==> config.mk <==
export PLATFORM = asap7
export DESIGN_NAME = mem_arbiter
export DESIGN_NICKNAME = d
export VERILOG_FILES = /design/src/rtl/mem_arb_pkg.sv /design/src/rtl/mem_arb_reg.sv /design/src/rtl/mem_arbiter.sv
export SDC_FILE = /design/constraint.sdc
export NUM_CORES = 1
export LEC_CHECK = 0
export BUFFER_PORTS_ARGS = -buffer_cell BUFx2_ASAP7_75t_R
export CORE_MARGIN = 0.5
export CORE_UTILIZATION = 36
export CORNER = TC
export CTS_CLUSTER_DIAMETER = 25
export CTS_CLUSTER_SIZE = 25
export DETAILED_ROUTE_END_ITERATION = 8
export GPL_TIMING_DRIVEN = 1
export HOLD_SLACK_MARGIN = 8.0
export PLACE_DENSITY = 0.82
export SLEW_MARGIN = 20
export SYNTH_ARGS = -nofsm -noshare
export SYNTH_HDL_FRONTEND = slang
export SYNTH_SLANG_ARGS = --single-unit
==> constraint.sdc <==
# times in ps, capacitances in fF
create_clock -name clk -period 290 [get_ports clk]
set_input_delay 29 -clock clk [delete_from_list [all_inputs] [get_ports clk]]
set_output_delay 29 -clock clk [all_outputs]
set_load 5 [all_outputs]
==> src/rtl/mem_arb_pkg.sv <==
// Shared definitions for the two-port memory arbiter: FSM encoding, port
// indices and the default burst limit.
package mem_arb_pkg;

  typedef enum logic [1:0] {
    IDLE = 2'd0,
    OWN0 = 2'd1,
    OWN1 = 2'd2
  } arb_state_e;

  localparam int PORT_CPU      = 0;
  localparam int PORT_LDR      = 1;
  localparam int MAX_BURST_DEF = 4;

  // Bits needed to hold a count of 0..max inclusive.
  function automatic int cnt_width(input int max);
    return (max < 1) ? 1 : $clog2(max + 1);
  endfunction

endpackage

==> src/rtl/mem_arb_reg.sv <==
// Counter register with clear and increment; cl together with inc loads 1,
// so a fresh burst can be opened in a single cycle.
module mem_arb_reg #(
  parameter int W = 3
) (
  input  logic         clk,
  input  logic         rst_n,
  input  logic         inc,
  input  logic         cl,
  output logic [W-1:0] q
);

  logic [W-1:0] q_q;
  logic [W-1:0] q_d;

  always_comb begin
    q_d = q_q;
    if (cl) begin
      q_d = inc ? W'(1) : '0;
    end else if (inc) begin
      q_d = q_q + W'(1);
    end
  end

  always_ff @(posedge clk or negedge rst_n) begin
    if (!rst_n) begin
      q_q <= '0;
    end else begin
      q_q <= q_d;
    end
  end

  assign q = q_q;

endmodule

==> src/rtl/mem_arbiter.sv <==
// Two-port (CPU / loader) single-memory arbiter with round-robin priority
// and bounded lock bursts; read data returns one cycle after the grant.
module mem_arbiter
  import mem_arb_pkg::*;
#(
  parameter int ADDR_WIDTH = 6,
  parameter int DATA_WIDTH = 16,
  parameter int MAX_BURST  = MAX_BURST_DEF,
  localparam int BW        = cnt_width(MAX_BURST)
) (
  input  logic                  clk,
  input  logic                  rst_n,
  input  logic                  req0,
  input  logic                  req1,
  input  logic                  lock0,
  input  logic                  lock1,
  input  logic                  we0,
  input  logic                  we1,
  input  logic [ADDR_WIDTH-1:0] addr0,
  input  logic [ADDR_WIDTH-1:0] addr1,
  input  logic [DATA_WIDTH-1:0] wdata0,
  input  logic [DATA_WIDTH-1:0] wdata1,
  output logic                  gnt0,
  output logic                  gnt1,
  output logic                  rvalid0,
  output logic                  rvalid1,
  output logic [DATA_WIDTH-1:0] rdata0,
  output logic [DATA_WIDTH-1:0] rdata1,
  output logic                  mem_we,
  output logic [ADDR_WIDTH-1:0] mem_addr,
  output logic [DATA_WIDTH-1:0] mem_data,
  input  logic [DATA_WIDTH-1:0] mem_in,
  output arb_state_e            dbg_state,
  output logic                  dbg_prio,
  output logic [BW-1:0]         dbg_bcnt
);

  localparam logic [BW-1:0] MAX_B = BW'(MAX_BURST);

  // Handshake: a port holds req/we/addr/wdata until it sees gnt in the same
  // cycle; the access is taken at the rising edge that ends that cycle.

  arb_state_e    state_q, state_d;
  logic          prio_q, prio_d;
  logic          rd_pend_q, rd_pend_d;
  logic          rd_port_q, rd_port_d;
  logic [BW-1:0] bcnt_q;
  logic          bcnt_inc, bcnt_cl;
  logic          own0, own1;
  logic          g0, g1;

  mem_arb_reg #(.W(BW)) u_bcnt (
    .clk   (clk),
    .rst_n (rst_n),
    .inc   (bcnt_inc),
    .cl    (bcnt_cl),
    .q     (bcnt_q)
  );

  assign own0 = (state_q == OWN0) && req0 && lock0;
  assign own1 = (state_q == OWN1) && req1 && lock1;

  always_comb begin
    g0       = 1'b0;
    g1       = 1'b0;
    state_d  = state_q;
    prio_d   = prio_q;
    bcnt_inc = 1'b0;
    bcnt_cl  = 1'b0;

    if (own0) begin
      if (req1 && bcnt_q == MAX_B) g1 = 1'b1;
      else                         g0 = 1'b1;
    end else if (own1) begin
      if (req0 && bcnt_q == MAX_B) g0 = 1'b1;
      else                         g1 = 1'b1;
    end else if (req0 && req1) begin
      if (prio_q) g1 = 1'b1;
      else        g0 = 1'b1;
    end else if (req0) begin
      g0 = 1'b1;
    end else if (req1) begin
      g1 = 1'b1;
    end

    // A continuing owner extends its burst; any other grant opens a new one.
    if ((own0 && g0) || (own1 && g1)) begin
      bcnt_inc = (bcnt_q < MAX_B);
      prio_d   = g0;
    end else if (g0) begin
      prio_d   = 1'b1;
      bcnt_cl  = 1'b1;
      bcnt_inc = lock0;
      state_d  = lock0 ? OWN0 : IDLE;
    end else if (g1) begin
      prio_d   = 1'b0;
      bcnt_cl  = 1'b1;
      bcnt_inc = lock1;
      state_d  = lock1 ? OWN1 : IDLE;
    end else begin
      bcnt_cl  = 1'b1;
      state_d  = IDLE;
    end
  end

  assign rd_pend_d = (g0 && !we0) || (g1 && !we1);
  assign rd_port_d = g1;

  always_ff @(posedge clk or negedge rst_n) begin
    if (!rst_n) begin
      state_q   <= IDLE;
      prio_q    <= 1'b0;
      rd_pend_q <= 1'b0;
      rd_port_q <= 1'b0;
    end else begin
      state_q   <= state_d;
      prio_q    <= prio_d;
      rd_pend_q <= rd_pend_d;
      rd_port_q <= rd_port_d;
    end
  end

  assign gnt0     = g0;
  assign gnt1     = g1;
  assign mem_we   = g0 ? we0    : (g1 ? we1    : 1'b0);
  assign mem_addr = g0 ? addr0  : (g1 ? addr1  : '0);
  assign mem_data = g0 ? wdata0 : (g1 ? wdata1 : '0);

  assign rvalid0 = rd_pend_q && (rd_port_q == 1'b0);
  assign rvalid1 = rd_pend_q && (rd_port_q == 1'b1);
  assign rdata0  = rvalid0 ? mem_in : '0;
  assign rdata1  = rvalid1 ? mem_in : '0;

  assign dbg_state = state_q;
  assign dbg_prio  = prio_q;
  assign dbg_bcnt  = bcnt_q;

endmodule

Word-level counts from Yosys, hierarchy flattened

Index checks and enable logic that the tools add are counted.
W data, S select, Z words.

$add $sub $neg: 1
Multiply operators: 0
Divide/modulo/power cells: 0
Magnitude comparators: 1
Eq/ne operators: 4
Shift operators: 0
Multiplexer cells: 36
Bitwise logic cells: 1
Reduce and logical (&&, ||, !) cells: 18

Operator list:

| kind                  | count |
|---|---|
| $mux W16              | 4 |
| $mux W1               | 25 |
| $logic_and A1 B1 Y1   | 13 |
| $mux W6               | 2 |
| $mux W2               | 3 |
| $mux W3               | 2 |
| $add A3 B1 Y3 const B | 1 |
| $eq A3 B3 Y1 const B  | 1 |
| $lt A3 B3 Y1 const B  | 1 |
| $reduce_bool A3 Y1    | 1 |
| $eq A2 B1 Y1 const B  | 1 |
| $eq A2 B2 Y1 const B  | 1 |
| $logic_not A1 Y1      | 2 |
| $logic_or A1 B1 Y1    | 2 |
| $ne A2 B1 Y1 const B  | 1 |
| $not A1 Y1            | 1 |

Register bits after elaboration: 8
Bits in latches: 0
RAM bits: 0
Bits in read-only memories: 0
Input port bits: 68
Output and inout port bits: 65
Memories: 0

Longest topological paths before layout

Gate-level depths: netlist of run 1.

Word-level depth: 10
Depth in mapped cells: 6
Depth with buffers taken out: 5

Hierarchy

Synthesis of run 1 repeated with hierarchy kept, for this count alone.

Cell total of the unflattened synthesis: 131
Area total of the unflattened synthesis: 14.799 µm²

Modules (own cells, without submodules):

| module      | instances | cells an instance | area an instance (µm²) |
|---|---|---|---|
| mem_arbiter | 1         | 114               | 12.349 |
| mem_arb_reg | 1         | 17                | 2.449 |

Worst setup path after synthesis of run 1

OpenSTA, ideal clock, no wires.

Kind: reg-to-output
Start point: reg state_q[0] (netlist: dbg_state[0])
End point: out mem_data[10]
Data arrival time: 272.9 ps
Slack: -11.9 ps
Stages on the path, launching flop included: 7
Cells stage by stage: DFFASRHQNx1 > INVx3 > AND4x2 > OR4x1 > AND4x2 > BUFx6f > AO32x2

Elaborated cells on any way between the ends: 12
Classes of those cells: eq/ne (2); mux (6); reduce/logical (4)

RTL lines:

| what                              | line               | text |
|---|---|---|
| start: declaration                | mem_arbiter.sv:43  | `arb_state_e state_q, state_d;` |
| start signal: assignment          | mem_arbiter.sv:116 | `state_q <= state_d;` |
| $eq A2 B2 Y1                      | mem_arbiter.sv:61  | `assign own1 = (state_q == OWN1) && req1 && lock1;` |
| $logic_and A1 B1 Y1 (2 in series) | mem_arbiter.sv:61  |  |
| $mux W1                           | mem_arbiter.sv:74  | `end else if (own1) begin` |
| $mux W1 (*)                       | mem_arbiter.sv:71  | `if (own0) begin` |
| via gnt0                          | mem_arbiter.sv:23  | `output logic gnt0,` |
| $mux W16 (*)                      | mem_arbiter.sv:127 | `assign mem_data = g0 ? wdata0 : (g1 ? wdata1 : '0);` |
| end: declaration                  | mem_arbiter.sv:31  | `output logic [DATA_WIDTH-1:0] mem_data,` |

The timed path passes the listed nets; every way through them passes the cells marked *.

Final worst setup path of run 1

Start point: reg state_q[0] (netlist: dbg_state[0])
End point: out mem_data[13]

Longest elaborated chain between the ends: 7
Elaborated cells on any way between the ends: 12
Classes of those cells: eq/ne (2); mux (6); reduce/logical (4)

Ends and longest elaborated chain:

| what                              | line |
|---|---|
| $eq A2 B2 Y1                      | mem_arbiter.sv:61 |
| $logic_and A1 B1 Y1 (2 in series) | mem_arbiter.sv:61 |
| $mux W1                           | mem_arbiter.sv:74 |
| $mux W1                           | mem_arbiter.sv:71 |
| $mux W16                          | mem_arbiter.sv:127 |
| $mux W16 (*)                      | mem_arbiter.sv:127 |

Every way passes the cells marked *; elsewhere a longest branch is shown, timed or not.

==> results of run 1 <==
-- per-stage QoR --
stage | utilization | setup slack [ps]
2_1_floorplan | - | -9.51
3_3_place_gp | 0.677 | -4.31
3_5_place_dp | 0.677 | -5.89
4_1_cts | 0.731 | -44.0
5_1_grt | 0.731 | -54.7
6_report | 0.731 | -47.1
-- sequential cells by signal (all words and copies together), names as in the netlist --
register,count
dbg_prio,1
rd_pend_q,1
rd_port_q,1
dbg_state,2
u_bcnt.q,3
-- kinds of logic after synthesis --
| family | share of synthesized area |
|---|---|
| other | 0.00297 |
| buffers and inverters | 0.102 |
| flip-flops | 0.206 |
| AND/OR/NAND/NOR | 0.411 |
| XOR/XNOR | 0.0109 |
| AO/OA/AOI/OAI | 0.267 |
-- how the worst max path moves through the flow --
stage	start	endpoint	slack, ps	cells past startpoint
4_1_cts	dbg_state[0]$_DFFE_PN0N_	mem_addr[2]	-44	7
2_1_floorplan	u_bcnt.q[2]$_DFFE_PN0P_	mem_data[10]	-10	6
6_report	dbg_state[0]$_DFFE_PN0N_	mem_data[13]	-47	7
3_3_place_gp	dbg_state[0]$_DFFE_PN0N_	mem_data[10]	-4	7
3_5_place_dp	dbg_state[0]$_DFFE_PN0N_	mem_data[10]	-6	7
5_1_grt	dbg_state[0]$_DFFE_PN0N_	mem_data[13]	-55	7
-- power by group through the flow --
stage,Combinational [mW],Clock [mW],Sequential (mW)
after floorplan,0.104,0,0.0323
after global placement,0.158,0,0.0328
after detailed placement,0.159,0,0.0328
after CTS,0.181,0.0223,0.0322
after global routing,0.187,0.0235,0.0325
final,0.182,0.0223,0.0323
-- cells in the final DEF (no fill, tap or decap) --
cell type                count
NAND2x2_ASAP7_75t_R          1
INVx3_ASAP7_75t_R            2
AO32x1_ASAP7_75t_R           7
OR2x2_ASAP7_75t_R            3
AO32x2_ASAP7_75t_R          16
NOR2x1_ASAP7_75t_R           4
AOI21x1_ASAP7_75t_R          2
OA211x2_ASAP7_75t_R          2
BUFx2_ASAP7_75t_R          112
AND4x2_ASAP7_75t_R           3
INVx2_ASAP7_75t_R            1
AO21x1_ASAP7_75t_R           1
AND4x1_ASAP7_75t_R           3
INVx1_ASAP7_75t_R            9
BUFx3_ASAP7_75t_R           17
NAND2x1_ASAP7_75t_R          4
OR3x1_ASAP7_75t_R            4
AO211x2_ASAP7_75t_R          1
OA21x2_ASAP7_75t_R           1
AND3x1_ASAP7_75t_R          19
TIEHIx1_ASAP7_75t_R          8
XOR2x2_ASAP7_75t_R           1
OR4x1_ASAP7_75t_R            3
AND2x2_ASAP7_75t_R          22
OR5x1_ASAP7_75t_R            1
DFFASRHQNx1_ASAP7_75t_R      8
OAI21x1_ASAP7_75t_R          1
BUFx6f_ASAP7_75t_R          24
-- final cells by class --
class / count / area [um2] / share of cell area
Sequential cell: 8 / 3.03 / 0.106
Tap cell: 46 / 1.34 / 0.0468
Timing Repair Buffer: 150 / 12.9 / 0.451
Tie cell: 8 / 0.350 / 0.0122
Clock buffer: 3 / 0.219 / 0.00763
Inverter: 12 / 0.598 / 0.0208
Multi-Input combinational cell: 99 / 10.2 / 0.356
-- metal layers --
layer,share of wire,track usage
M6,0,0
M4,0.20,0.0743
M2,0.29,0.219
M3,0.43,0.232
M5,0.076,0.0368
M7,0,0
-- what timing repair did --
item | in CTS | in global routing
pin swaps | 2 | 1
endpoints found under the setup margin | 25 | 25
endpoints found under the hold margin | 8 | 0
gates resized for setup | 68 | 0
setup buffers | 0 | 0
hold buffers | 2 | 0
gates cloned | 2 | 0
==> impl_metrics.ini, run 1 <==
[run_status]
run_status = complete, but fails checks
violations_in_the_final_reports = negative setup slack

[power_and_ir_drop]
p_switching_mw = 0.110
pwr-share-clk = 0.094
share_comb_of_total_power = 0.769
internal_power_mw = 0.126
swShare = 0.468
power_per_cell_area_nw_per_um2 = 8240
seq_power_share = 0.137
vdd_ir_drop_max_v = 0.00277
design_power_total_mw = 0.236
power.static_leakage_nw = 28.1

[synthesis]
avgSynthCellArea_um2 = 0.112
synth-seq-cells = 8
synth_top_area_frac = 0.206
synthTopCellsByCount = AND2x2_ASAP7_75t_R (22), AND3x1_ASAP7_75t_R (19), AO32x2_ASAP7_75t_R (16)
yosys-top-cells-area = DFFASRHQNx1_ASAP7_75t_R (21%), AO32x2_ASAP7_75t_R (14%), AND2x2_ASAP7_75t_R (13%)
post-synth-top-count-cell = AND2x2_ASAP7_75t_R
syn_area_um2 = 14.7
synth.lib_cells_used.distinct = 27
synth-main-ff-cell = DFFASRHQNx1_ASAP7_75t_R
synthDominantAreaCellType = DFFASRHQNx1_ASAP7_75t_R
synthesis.instances = 131
yosysWarnings = 1
synth-seq-area-share = 0.206
async_flop_share = 1.00

[detailed_routing]
drt_iter0_drc = 27
wl_per_cell_um = 1.65
drcViolationCount = 0
routed_wl_um = 539
m2Wirelength_um = 158
m3WireLength_um = 231
detail_route.first_pass.iterations = 4
dr_wl_m4_um = 107
antenna_left = 0
vias = 2053
drt-vias-per-instance = 6.30

[setup_path]
cp-end-kind = primary output
setup.worst_path.start_class = flip-flop
worst_ep_arrival_time_ps = 308
timing.critical_path.cells = INVx3, AND4x2, OR4x1, AND4x2, BUFx6f, AO32x2, BUFx6f
timing.critical_path.slowest_stage_cell = DFFASRHQNx1_ASAP7_75t_R
setup.reg_to_reg.worst_slack_ps = 18
cp_slowest_stage_delay_ps = 77
endpoint_of_the_worst_register_to_register_path = dbg_state[0]$_DFFE_PN0N_
worst_endpoint_required_time_ps = 261
timing.critical_path.buf_inv = 3
rr_startpoint = dbg_state[0]$_DFFE_PN0N_
critPathTopFamily = simple AND/OR/NAND/NOR gates
crit_fanout = 13
r2r.worst_path.cells = 7
timing_worst_setup_path_type = flip-flop to primary output

[grt]
globalRoute.totalOverflow = 0
largest_net_degree_at_the_start_of_global_routing = 26
grt.total_usage = 0.115
grt_first_pass_wirelength_um = 780
via_count_of_the_first_global_routing_pass = 1936

[timing]
timing.clock.skew_ps = 1.89
setup_tns_ps = -1066
worst_relative_slew_slack = 0.673
min_period_over_period = 1.16
setup_viol = 25
tightestPinTransition_ps = 105
rsz0062_at_grt = true
finalWorstPathRequiredPeriod_ps = 337
max_freq_mhz = 2970
worst_hold_slack_ps = 12.0
final-hold-violation-count = 0
setup_ws_ps = -47.1
finalMaxSlewViolations = 0

[clock_tree]
clock_tree_from_tritoncts = done
maximum_buffer_depth_of_the_clock_tree = 2
cts.reportedPaths.clkPinSlew_ps = 16
worstSkewPairLatency_ps = 38
clock_sinks = 8
cts_inserted_buffers = 3
cts_max_level = 1
cts.root.buffer_cell = BUFx2_ASAP7_75t_R

[cells_and_area]
post_layout_nonfiller_instances = 326
layout.cell_area.non_filler_um2 = 28.7
filler_cell_count = 220
insertedDiodeCount = 0
drive_gt1_frac = 0.736
layout.nets = 350
syn_to_final_growth_pct = 94.9

[flow_run]
cap_violations = 0

[placed_design]
placement.io_buffers = 132
numPlacedInstances = 319
place.detailed.hpwl_um = 406
gpl.final_weighted_congestion = 0.558
postPlaceCellArea_um2 = 26.6

[hold_path]
timing.hold.worst_endpoint = dbg_state[1]$_DFFE_PN0N_
min_path_cells = 2
hold_path_startpoint = lock1
min_path_type = primary input to flip-flop

[floorplan]
placeableCoreArea_um2 = 39.2
initial_utilization = 0.375
die_h_um = 7.39
die_area_um2 = 54.6
boundaryPins = 133
rows = 23
die_w_um = 7.39
(Power assumes the default switching activity.)
==> run 2: changes to the inputs <==
CORE_UTILIZATION = 37   (was 36)
CTS_BUF_LIST = BUFx8_ASAP7_75t_R   (was not set)
PLACE_DENSITY = 0.84   (was 0.82)
SLEW_MARGIN = 10   (was 20)
==> run 2 against run 1 <==
- the flow still finishes with violations (negative setup slack)
- wire length increased by 8.5%
- critical path depth did not move
- die area shrank 2.3%
- critical path type unchanged
- fmax about the same
- largest cell class unchanged
- sequential power hardly changed
- power grew 15%
==> impl_metrics.ini, run 2 (synthesis results as in run 1) <==
[floorplan]
die_area_um2 = 53.4
initial_utilization = 0.378
die_w_um = 7.31
rows = 23
placeableCoreArea_um2 = 38.9
die_h_um = 7.31
boundaryPins = 133

[clock_tree]
maximum_buffer_depth_of_the_clock_tree = 2
cts_max_level = 1
cts_inserted_buffers = 3
clock_sinks = 8
clock_tree_from_tritoncts = done
worstSkewPairLatency_ps = 41
cts.reportedPaths.clkPinSlew_ps = 10
cts.root.buffer_cell = BUFx8_ASAP7_75t_R

[placed_design]
placement.io_buffers = 132
place.detailed.hpwl_um = 403
gpl.final_weighted_congestion = 0.587

[timing]
worst_relative_slew_slack = 0.663
final-hold-violation-count = 0
tightestPinTransition_ps = 108
finalMaxSlewViolations = 0
finalWorstPathRequiredPeriod_ps = 337
setup_viol = 25
min_period_over_period = 1.16
max_freq_mhz = 2970
worst_hold_slack_ps = 10.4
setup_ws_ps = -47.2
timing.clock.skew_ps = 0.802
rsz0062_at_grt = true
setup_tns_ps = -1031

[cells_and_area]
commonest_non_fill_non_tap_cell_in_the_layout = BUFx2_ASAP7_75t_R
layout.nets = 369
drive_gt1_frac = 0.753
fin_util = 0.793
insertedDiodeCount = 0
largest_register_ff_count = 3
most-common-layout-cells = BUFx2_ASAP7_75t_R (110), BUFx3_ASAP7_75t_R (32), BUFx6f_ASAP7_75t_R (25), AND2x2_ASAP7_75t_R (21), AND3x1_ASAP7_75t_R (19)
syn_to_final_growth_pct = 110

[hold_path]
timing.hold.worst_endpoint = dbg_state[1]$_DFFE_PN0N_
min_path_cells = 2
min_path_type = primary input to flip-flop
hold_path_startpoint = lock1

[setup_path]
worst_endpoint_required_time_ps = 261
setup.reg_to_reg.worst_slack_ps = 4
crit_fanout = 6
rr_startpoint = dbg_state[0]$_DFFE_PN0N_
setup.worst_path.start_class = flip-flop
endpoint_of_the_worst_register_to_register_path = dbg_state[0]$_DFFE_PN0N_
cp-end-kind = primary output
r2r.worst_path.cells = 8
timing_worst_setup_path_type = flip-flop to primary output
worst_ep_arrival_time_ps = 308

[run_status]
violations_in_the_final_reports = negative setup slack
run_status = complete, but fails checks

[power_and_ir_drop]
power_per_cell_area_nw_per_um2 = 8830
internal_power_mw = 0.158
power.static_leakage_nw = 31.5
share_comb_of_total_power = 0.710
vdd_ir_drop_max_v = 0.00372
seq_power_share = 0.119
pwr-share-clk = 0.171
design_power_total_mw = 0.272
swShare = 0.418
p_switching_mw = 0.114

[detailed_routing]
drt_iter0_drc = 39
wl_per_cell_um = 1.70
m2Wirelength_um = 164
vias = 2141
detail_route.first_pass.iterations = 4
m3WireLength_um = 290
dr_wl_m4_um = 107
routed_wl_um = 585
drt-vias-per-instance = 6.21
drcViolationCount = 0
antenna_left = 0

[grt]
globalRoute.totalOverflow = 0
via_count_of_the_first_global_routing_pass = 2129
grt_first_pass_wirelength_um = 904
largest_net_degree_at_the_start_of_global_routing = 26
grt.total_usage = 0.139

[flow_run]
cap_violations = 0
==> run 2: cell count changes in the layout (fill, tap and decap cells not counted), moves of 2 or more <==
| cell | change |
|---|---|
| BUFx8_ASAP7_75t_R | +3 |
| BUFx2_ASAP7_75t_R | -2 |
| BUFx3_ASAP7_75t_R | +15 |
| AND4x2_ASAP7_75t_R | +2 |
==> run 2: final cells by class <==
type                    instances  area [um2]
clock buffers                   3       0.525
fillers                       198        8.06
inverters                      12       0.598
tie cells                       8       0.350
flip-flops and latches          8        3.03
well taps                      46        1.34
multi-input cells             101        10.5
repair buffers                167        14.5
==> run 2: power by group through the flow <==
stage | combinational [mW] | sequential, mW | clock (mW)
6_report | 0.193 | 0.0324 | 0.0466
5_1_grt | 0.199 | 0.0325 | 0.0476
4_1_cts | 0.190 | 0.0323 | 0.0467
3_5_place_dp | 0.159 | 0.0328 | 0
3_3_place_gp | 0.158 | 0.0327 | 0
2_1_floorplan | 0.104 | 0.0323 | 0
==> run 2: critical path: stages, from the launching register on <==
cell	delay [ps]
DFFASRHQNx1_ASAP7_75t_R	75
INVx3_ASAP7_75t_R	14
AND4x2_ASAP7_75t_R	38
OR4x1_ASAP7_75t_R	26
AND4x2_ASAP7_75t_R	42
BUFx6f_ASAP7_75t_R	20
AO32x2_ASAP7_75t_R	29
BUFx6f_ASAP7_75t_R	20
==> run 2: worst max-delay path by stage <==
stage	from	endpoint	slack (ps)	cells past startpoint
2_1_floorplan	u_bcnt.q[2]$_DFFE_PN0P_	mem_data[10]	-10	6
3_3_place_gp	dbg_state[0]$_DFFE_PN0N_	mem_data[10]	-16	6
3_5_place_dp	dbg_state[0]$_DFFE_PN0N_	mem_data[10]	-18	6
4_1_cts	dbg_state[0]$_DFFE_PN0N_	mem_data[6]	-43	7
5_1_grt	dbg_state[0]$_DFFE_PN0N_	mem_data[15]	-54	7
6_report	dbg_state[0]$_DFFE_PN0N_	mem_data[6]	-47	7
==> run 2: timing repair <==
item | in CTS | in global routing
hold buffers | 2 | 0
pin swaps | 6 | 3
setup buffers | 8 | 3
hold endpoints to repair | 8 | 0
setup endpoints to repair | 25 | 27
resized for setup | 74 | 1
gates cloned | 5 | 0
==> run 2: routing by layer <==
layer | track usage | vias to the layer above | part of all wire
M5 | 0.0200 | 0 | 0.039
M3 | 0.310 | 226 | 0.50
M7 | 0 | - | 0
M1 | - | 827 | -
M2 | 0.243 | 1030 | 0.28
M6 | 0 | 0 | 0
M4 | 0.0993 | 58 | 0.18
==> run 2: stage by stage <==
stage          setup slack (ps)  instances  cell area, um2
2_1_floorplan             -9.51        138            15.0
3_3_place_gp              -15.7        324            26.9
3_5_place_dp              -17.9        324            26.9
4_1_cts                   -42.7        342            30.5
5_1_grt                   -54.1        345            30.8
6_report                  -47.2        345            30.8
==> run 3: changes to the inputs <==
CAP_MARGIN = 30   (was not set)
SETUP_SLACK_MARGIN = 15.0   (was not set)
==> run 3 against run 2 <==
- the run still ends with negative setup slack unresolved
- wire length shrank 7.9%
- via count shrank 1.9%
- clock-buffer cell count is the same
- largest cell class unchanged
- largest power group unchanged
==> impl_metrics.ini, run 3 (synthesis results as in run 1) <==
[run_status]
run_status = complete, but fails checks
violations_in_the_final_reports = negative setup slack

[floorplan]
placeableCoreArea_um2 = 38.9
die_w_um = 7.31
boundaryPins = 133
initial_utilization = 0.378
rows = 23
die_h_um = 7.31
die_area_um2 = 53.4

[placed_design]
dp_slack_ps = -8.08
place.detailed.hpwl_um = 414
placement.io_buffers = 132
gpl.final_weighted_congestion = 0.597
numPlacedInstances = 324

[clock_tree]
clock_sinks = 8
cts.reportedPaths.clkPinSlew_ps = 10
worstSkewPairLatency_ps = 41
maximum_buffer_depth_of_the_clock_tree = 2
cts_inserted_buffers = 3
cts.root.buffer_cell = BUFx8_ASAP7_75t_R
clock_tree_from_tritoncts = done
cts_max_level = 1

[detailed_routing]
dr_wl_m4_um = 85
antenna_left = 0
drt_iter0_drc = 42
highest-signal-layer = M5
wl_per_cell_um = 1.59
drcViolationCount = 0
m2Wirelength_um = 165
vias = 2100
detail_route.first_pass.iterations = 4
m3WireLength_um = 255
routed_wl_um = 539
drt-vias-per-instance = 6.18

[setup_path]
worst_ep_arrival_time_ps = 306
worst_endpoint_required_time_ps = 261
timing_worst_setup_path_type = flip-flop to primary output
critPathMostFrequentCell = BUFx6f_ASAP7_75t_R
cp-end-kind = primary output
timing.critical_path.cells = NAND2x1, OR3x1, OR2x2, AND4x2, BUFx6f, AO32x2, BUFx6f
crit_fanout = 11
timing.critical_path.buf_inv = 2
critPathTopFamily = simple AND/OR/NAND/NOR gates
timing.critical_path.slowest_stage_cell = DFFASRHQNx1_ASAP7_75t_R
cp_slowest_stage_delay_ps = 75
setup.worst_path.start_class = flip-flop

[cells_and_area]
post_layout_nonfiller_instances = 340
area.sequential_um2 = 3.03
layout.nets = 364
largest_register_ff_count = 3
filler_cell_count = 215
most-common-layout-cells = BUFx2_ASAP7_75t_R (109), BUFx3_ASAP7_75t_R (31), BUFx6f_ASAP7_75t_R (24), AND2x2_ASAP7_75t_R (21), AND3x1_ASAP7_75t_R (19)
drive_gt1_frac = 0.752
fin_util = 0.781
commonest_non_fill_non_tap_cell_in_the_layout = BUFx2_ASAP7_75t_R
multiInputGateArea_um2 = 10.4
syn_to_final_growth_pct = 106
insertedDiodeCount = 0

[power_and_ir_drop]
power_per_cell_area_nw_per_um2 = 8840
vdd_ir_drop_max_v = 0.00349
power.static_leakage_nw = 30.9

[grt]
globalRoute.totalOverflow = 0
grt.total_usage = 0.124
grt_first_pass_wirelength_um = 837
via_count_of_the_first_global_routing_pass = 2095
largest_net_degree_at_the_start_of_global_routing = 26

[timing]
setup_ws_ps = -44.6
rsz0062_at_grt = true
min_period_over_period = 1.15
finalMaxSlewViolations = 0
worst_relative_slew_slack = 0.671
max_freq_mhz = 2990
timing.clock.skew_ps = 0.929
final-hold-violation-count = 0
setup_viol = 25
finalWorstPathRequiredPeriod_ps = 335
tightestPinTransition_ps = 105

[hold_path]
min_path_type = primary input to flip-flop

[flow_run]
cap_violations = 0
run 3: cell types whose count changed in the layout (fill, tap and decap cells not counted), sizes merged:
cell  change
AND4      -2
BUF       -3
run 3: area by class of cell:
cell class	count	area share
tap	46	0.0442
clock buffer	3	0.0173
sequential	8	0.0999
inverter	12	0.0202
timing repair buffer	164	0.466
multi-input combinational	99	0.341
tie	8	0.0115
run 3: routing by layer:
| layer | track usage | up-vias |
|---|---|---|
| M1 | - | 811 |
| M2 | 0.228 | 1021 |
| M3 | 0.256 | 211 |
| M4 | 0.0870 | 57 |
| M5 | 0.0357 | 0 |
| M6 | 0 | 0 |
| M7 | 0 | - |
run 3: worst paths after layout:
check	slack, ps	cells past startpoint	startpoint	to
worst max register to register	17	7	dbg_state[0]$_DFFE_PN0N_	rd_pend_q$_DFF_PN0_
min in group asynchronous	17	3	rst_n	u_bcnt.q[1]$_DFFE_PN0P_
worst min-delay path	12	2	lock1	dbg_state[1]$_DFFE_PN0N_
max in group asynchronous	262	3	rst_n	rd_pend_q$_DFF_PN0_
worst min register to register	90	2	u_bcnt.q[0]$_DFFE_PN0P_	u_bcnt.q[1]$_DFFE_PN0P_
worst max-delay path	-45	7	dbg_state[0]$_DFFE_PN0N_	mem_data[10]
run 3: through the flow:
step | instance area (um2) | power [mW] | hold slack, ps | setup TNS, ps
6_report | 30.4 | 0.269 | 12.4 | -1040
5_1_grt | 30.4 | 0.277 | 12.0 | -1220
4_1_cts | 29.7 | 0.264 | 10.4 | -981
3_5_place_dp | 26.9 | 0.194 | 29.1 | -103
3_3_place_gp | 26.9 | 0.193 | 28.8 | -38.7
2_1_floorplan | 15.1 | 0.137 | 7.84 | -123
run 3: repair_timing:
item                                    4_1_cts  5_1_grt
hold buffers                                  2        0
cloned                                        2        1
endpoints found under the hold margin         8        0
endpoints found under the setup margin       25       29
pin swaps                                     2        0
resized for setup                            68        7
setup buffers                                 4        4
run 3: report_power, final:
part	leakage (nW)	internal, mW	switching [mW]
combinational	28.9	0.0939	0.0966
clock	0.716	0.0349	0.0115
sequential	1.29	0.0281	0.00372
run 3: worst register-to-register path, delay by kind of cell, from the launching register on:
kind            cells  stage delay [ps]
simple gates        4              113
flops               1               75
buf+inv             2               43
compound gates      1               24
